--- config.mk ---
export PLATFORM = ihp-sg13g2
export DESIGN_NAME = bram_stride_agu
export DESIGN_NICKNAME = d
export VERILOG_FILES = /design/src/rtl/bram_stride_agu.sv
export SDC_FILE = /design/constraint.sdc
export NUM_CORES = 1
export LEC_CHECK = 0
export ABC_AREA = 1
export BUFFER_PORTS_ARGS = -buffer_cell sg13g2_buf_2
export CORE_UTILIZATION = 24
export CTS_BUF_LIST = sg13g2_buf_4 sg13g2_buf_8 sg13g2_buf_16
export DETAILED_ROUTE_END_ITERATION = 10
export PLACE_DENSITY = 0.42
export SLEW_MARGIN = 30
export SYNTH_ARGS = -nofsm -noshare
export SYNTH_HDL_FRONTEND = slang
export SYNTH_SLANG_ARGS = --single-unit
--- constraint.sdc ---
create_clock -name clock -period 2.4 [get_ports clock]
set_input_delay 0 -clock clock [delete_from_list [all_inputs] [get_ports clock]]
set_output_delay 0 -clock clock [all_outputs]
set_load 0.01 [all_outputs]
--- src/rtl/bram_stride_agu.sv ---
// Multi-channel strided BRAM address generator.
// NUM_CH independent LENGTH/STRIDE/BASE sequencers share one request port
// through a round-robin arbiter; one word address per cycle under Nack.
// Optional feature macro: BRAM_AGU_ABORT_EN (Sel=4 aborts a running channel).
module bram_stride_agu #(
   parameter int unsigned NUM_CH     = 4,
   parameter int unsigned WIDTH_ADDR = 13,
   parameter int unsigned WIDTH_LEN  = 13,
   parameter int unsigned WIDTH_CH   = $clog2(NUM_CH)
) (
   input  logic                  clock,
   input  logic                  reset,
   input  logic                  I_Cfg_Valid,
   input  logic [WIDTH_CH-1:0]   I_Cfg_Ch,
   input  logic [2:0]            I_Cfg_Sel,
   input  logic [WIDTH_ADDR-1:0] I_Cfg_Data,
   output logic                  O_Cfg_Err,
   output logic                  O_Req_Valid,
   output logic [WIDTH_CH-1:0]   O_Req_Ch,
   output logic [WIDTH_ADDR-1:0] O_Req_Addr,
   input  logic                  I_Req_Nack,
   output logic [NUM_CH-1:0]     O_Busy,
   output logic [NUM_CH-1:0]     O_Done,
   output logic [NUM_CH-1:0]     O_Abort
);

   typedef enum logic {StIdle = 1'b0, StRun = 1'b1} ch_state_e;

   ch_state_e             state_q  [NUM_CH];
   ch_state_e             state_d  [NUM_CH];
   logic [WIDTH_LEN-1:0]  len_q    [NUM_CH];
   logic [WIDTH_LEN-1:0]  len_d    [NUM_CH];
   logic [WIDTH_LEN-1:0]  cnt_q    [NUM_CH];
   logic [WIDTH_LEN-1:0]  cnt_d    [NUM_CH];
   logic [WIDTH_ADDR-1:0] stride_q [NUM_CH];
   logic [WIDTH_ADDR-1:0] stride_d [NUM_CH];
   logic [WIDTH_ADDR-1:0] base_q   [NUM_CH];
   logic [WIDTH_ADDR-1:0] base_d   [NUM_CH];
   logic [WIDTH_ADDR-1:0] addr_q   [NUM_CH];
   logic [WIDTH_ADDR-1:0] addr_d   [NUM_CH];
   logic [WIDTH_CH-1:0]   rr_q, rr_d;
   logic                  cfg_err_q, cfg_err_d;
   logic [NUM_CH-1:0]     done_q, done_d;
`ifdef BRAM_AGU_ABORT_EN
   logic [NUM_CH-1:0]     abort_q, abort_d;
`endif

   logic                  req_valid;
   logic [WIDTH_CH-1:0]   grant;
   logic                  accept;
   logic [WIDTH_CH-1:0]   cfg_ch;

   assign cfg_ch = I_Cfg_Ch;
   assign accept = req_valid & ~I_Req_Nack;

   // Round-robin grant: first RUN channel at or after the pointer, cyclically.
   always_comb begin
      int unsigned idx;
      idx       = 0;
      grant     = '0;
      req_valid = 1'b0;
      for (int unsigned i = 0; i < NUM_CH; i++) begin
         idx = (32'(rr_q) + i) % NUM_CH;
         if (!req_valid && state_q[WIDTH_CH'(idx)] == StRun) begin
            grant     = WIDTH_CH'(idx);
            req_valid = 1'b1;
         end
      end
   end

   // Next-state: request accept first, then config; they touch different
   // channels except for the abort/last-word overlap handled explicitly.
   always_comb begin
      state_d   = state_q;
      len_d     = len_q;
      cnt_d     = cnt_q;
      stride_d  = stride_q;
      base_d    = base_q;
      addr_d    = addr_q;
      rr_d      = rr_q;
      cfg_err_d = 1'b0;
      done_d    = '0;
`ifdef BRAM_AGU_ABORT_EN
      abort_d   = '0;
`endif

      if (accept) begin
         addr_d[grant] = addr_q[grant] + stride_q[grant];
         cnt_d[grant]  = cnt_q[grant] - 1'b1;
         rr_d          = (32'(grant) == NUM_CH - 1) ? '0 : grant + 1'b1;
         if (cnt_q[grant] == WIDTH_LEN'(1)) begin
            state_d[grant] = StIdle;
            done_d[grant]  = 1'b1;
         end
      end

      if (I_Cfg_Valid) begin
         if (32'(cfg_ch) >= NUM_CH) begin
            cfg_err_d = 1'b1;
         end else begin
            case (I_Cfg_Sel)
               3'd0, 3'd1, 3'd2, 3'd3: begin
                  if (state_q[cfg_ch] == StRun) begin
                     // Registers are frozen while the channel runs.
                     cfg_err_d = 1'b1;
                  end else begin
                     case (I_Cfg_Sel)
                        3'd0:    len_d[cfg_ch]    = I_Cfg_Data[WIDTH_LEN-1:0];
                        3'd1:    stride_d[cfg_ch] = I_Cfg_Data;
                        3'd2:    base_d[cfg_ch]   = I_Cfg_Data;
                        default: begin
                           if (len_q[cfg_ch] != '0) begin
                              addr_d[cfg_ch]  = base_q[cfg_ch];
                              cnt_d[cfg_ch]   = len_q[cfg_ch];
                              state_d[cfg_ch] = StRun;
                           end else begin
                              done_d[cfg_ch] = 1'b1;
                           end
                        end
                     endcase
                  end
               end
               3'd4: begin
`ifdef BRAM_AGU_ABORT_EN
                  if (state_q[cfg_ch] == StRun) begin
                     // A last-word accept in the same cycle completes normally.
                     if (!(accept && grant == cfg_ch && cnt_q[cfg_ch] == WIDTH_LEN'(1))) begin
                        state_d[cfg_ch] = StIdle;
                        abort_d[cfg_ch] = 1'b1;
                     end
                  end
`else
                  cfg_err_d = 1'b1;
`endif
               end
               default: cfg_err_d = 1'b1;
            endcase
         end
      end
   end

   // State registers with asynchronous active-low reset.
   always_ff @(posedge clock or negedge reset) begin
      if (!reset) begin
         for (int unsigned c = 0; c < NUM_CH; c++) begin
            state_q[c]  <= StIdle;
            len_q[c]    <= '0;
            cnt_q[c]    <= '0;
            stride_q[c] <= '0;
            base_q[c]   <= '0;
            addr_q[c]   <= '0;
         end
         rr_q      <= '0;
         cfg_err_q <= 1'b0;
         done_q    <= '0;
`ifdef BRAM_AGU_ABORT_EN
         abort_q   <= '0;
`endif
      end else begin
         state_q   <= state_d;
         len_q     <= len_d;
         cnt_q     <= cnt_d;
         stride_q  <= stride_d;
         base_q    <= base_d;
         addr_q    <= addr_d;
         rr_q      <= rr_d;
         cfg_err_q <= cfg_err_d;
         done_q    <= done_d;
`ifdef BRAM_AGU_ABORT_EN
         abort_q   <= abort_d;
`endif
      end
   end

   // Output decode.
   always_comb begin
      for (int unsigned c = 0; c < NUM_CH; c++) begin
         O_Busy[c] = (state_q[c] == StRun);
      end
   end

   assign O_Req_Valid = req_valid;
   assign O_Req_Ch    = grant;
   assign O_Req_Addr  = addr_q[grant];
   assign O_Cfg_Err   = cfg_err_q;
   assign O_Done      = done_q;
`ifdef BRAM_AGU_ABORT_EN
   assign O_Abort     = abort_q;
`else
   assign O_Abort     = '0;
`endif

endmodule

==> metrics.txt <==
# setup viols final 76; H-tree depth 3; PortBufs between 40 and 50; row count 84; fin area 30,600 sq um; dpl hpwl between 40,000 and 50,000 microns; die height about 350 microns; IO Count 51; CTS tree done; first-pass GRT wire length roughly 97,000 microns; vias in the first global route approximately 13,000; core area 101,000 sq um; synth top area cells dfrbpq_1, nand2_1, o21ai_1; worst-margin pin slew 403 ps; initial cell density of the core between 20% and 30%; Tap Cells 0; die width roughly 350 microns; failing checks setup timing; CTS Buf Count 43; crit-path max cell delay roughly 200 ps; final worst slack -356 ps; hold slack final between 50 and 60 ps; register bit total from synthesis 271; crit-path most repeated cell buf_1; root cell of the clock tree buf_16; Ant. Diodes 0; clk sinks about 270; Slowest-stage cell, CP dfrbpq_2; Synth Warn # 1; Clock Pin Slew Worst Setup and Hold Paths around 20 ps; max_slew headroom a little over four fifths; fin. max-slew vios 0; FMAX 363 MHz; Gate Count Post-Synth between 1,500 and 2,000; outcome finished, violations left; gr usage total around 6.7%; Final min period roughly 2800 ps; DP Area approximately 27,000 sq um; Final Wtd Congestion 0.467; Worst Skew roughly 11 ps; Synth top area share a little over half; fin nets 2,004; largest net degree at the start of global routing 9; WL/cell approximately 32 microns; initial antenna violation count 0; # DRC 0; pre-CTS setup slack -358 ps; critical path required time roughly 2500 ps; post-synthesis sequential area ratio 54.3%; Max FO, Critical Path 7; Max clock buf depth 3; routed vias/inst 6.15; Worst Hold Class input pin to flip-flop; Die Area between 100,000 and 150,000 sq um; 1st-iter DRT viols approximately 470; drt first pass iters 5; final wirelength between 60,000 and 70,000 microns; type of the worst setup path flip-flop to flip-flop; maxcap violations 0; RSZ-0062 raised after global routing yes; worst skew pair latency between 200 and 300 ps; critical path data arrival time about 2900 ps; Final period util 115%; synthesis-to-layout area growth 25.1%; Synth area leader dfrbpq_1; Final ANT Viol Nets 0; Syn Std Cell Area approximately 24,000 sq um; max-fanout violation count 0; CP Launch Type flip-flop; Hold Vio Cnt, Final 0; grt ovf 0; via count about 12,000; crit path capture type flip-flop; share of layout cells above drive strength 1 between 10% and 20%; Synth cell types 33; Syn Area/Cell 15.7 sq um
## path summary, 6_finish.rpt
path	from	to	slack (ps)	depth (start not counted)
min in group asynchronous	reset	base_q[17]$_DFFE_PN0P_	190	2
max in group asynchronous	reset	base_q[28]$_DFFE_PN0P_	1560	4
worst max register to register	rr_q[0]$_DFFE_PN0P_	addr_q[16]$_DFF_PN0_	-360	30
worst max-delay path	rr_q[0]$_DFFE_PN0P_	addr_q[16]$_DFF_PN0_	-360	30
worst min-delay path	I_Cfg_Data[7]	len_q[33]$_DFFE_PN0P_	50	3
worst min register to register	stride_q[31]$_DFFE_PN0P_	stride_q[31]$_DFFE_PN0P_	290	2
## cell usage after synthesis
cell type	instances
a21o_1	4
a21oi_1	16
a221oi_1	67
a22oi_1	93
and2_1	24
and3_1	6
buf_1	115
buf_16	2
buf_2	2
buf_4	9
buf_8	2
dfrbpq_1	271
dlygate4sd2_1	3
inv_1	89
inv_2	2
inv_4	1
inv_8	2
nand2_1	410
nand2_2	13
nand2b_1	9
nand3_1	61
nand3b_1	2
nand4_1	3
nor2_1	105
nor2_2	8
nor2b_1	14
nor2b_2	2
nor3_1	12
nor4_1	6
o21ai_1	176
tielo	1
xnor2_1	14
xor2_1	15
## logic make-up (layout without fill, tap and decap cells)
| logic type | Yosys count | count (layout) | share of synthesized area [%] |
|---|---|---|---|
| and+or+nand+nor | 675 | 675 | 21.6 |
| AOI/OAI and AO/OA | 356 | 356 | 15.4 |
| DFF | 271 | 271 | 54.3 |
| buffers and inverters | 227 | 652 | 6.99 |
| xor gates and xnor gates | 29 | 29 | 1.72 |
| other | 1 | 4 | 0.0297 |
## cell type report
class	instances	area (sq um)
multi-input combinational	1060	9820
sequential	271	13300
timing repair buffer	508	4670
clock buffer	49	2220
fill	6801	70600
inverter	94	573
clock inverter	1	5.44
tie	4	29.0
## routing by layer
metal / part of all wire, % / wire length (microns) / vias up / global-route usage, %
Metal1: - / - / 6318 / -
Metal2: 49 / 31200 / 5749 / 14.7
Metal3: 50 / 32000 / 142 / 12.2
Metal4: 1.4 / 930 / 4 / 0
Metal5: 0.10 / 64 / - / 0
## sequential cells by signal (all words and copies together) (netlist names)
register   flops
O_Cfg_Err      1
base_q        52
cnt_q         52
O_Done         4
stride_q      52
O_Busy         4
addr_q        52
rr_q           2
len_q         52
## layout by cell type, fill, tap and decap left out, drive strengths merged, types with 15 or more instances in the layout
master	synthesis	final
nor2	113	113
xor2	15	15
buf	130	543
and2	24	24
nand3	61	61
a21oi	16	16
a221oi	67	67
nand2	423	423
a22oi	93	93
nor2b	16	16
dfrbpq	271	271
o21ai	176	176
inv	94	95
## stage by stage
| stage | setup TNS (ps) | util, % | std cells |
|---|---|---|---|
| 3_5_place_dp | -13400 | 26.2 | 1821 |
| 6_report | -17030 | 30.2 | 1987 |
| 3_3_place_gp | -12580 | 26.2 | 1821 |
| 4_1_cts | -9420 | 30.0 | 1983 |
| 5_1_grt | -33840 | 30.2 | 1987 |
| 2_1_floorplan | -485 | - | 1562 |
## worst max-delay path: cells and delay by family (launching register included)
kind,cells,cell delay [ps]
XOR/XNOR,2,290
AND/OR/NAND/NOR,9,600
buffers and inverters,17,1240
flip-flops,1,200
AO/OA/AOI/OAI,2,270
## what timing repair did
action,in CTS,in global routing
setup buffers,107,26
endpoints found under the hold margin,38,0
pin swaps,47,60
hold buffers,14,0
resized for setup,103,46
setup endpoints to repair,61,88
Power is left out: the tool's default activity adds up to more than one toggle a clock period on the data nets, which glitch-free logic cannot reach.
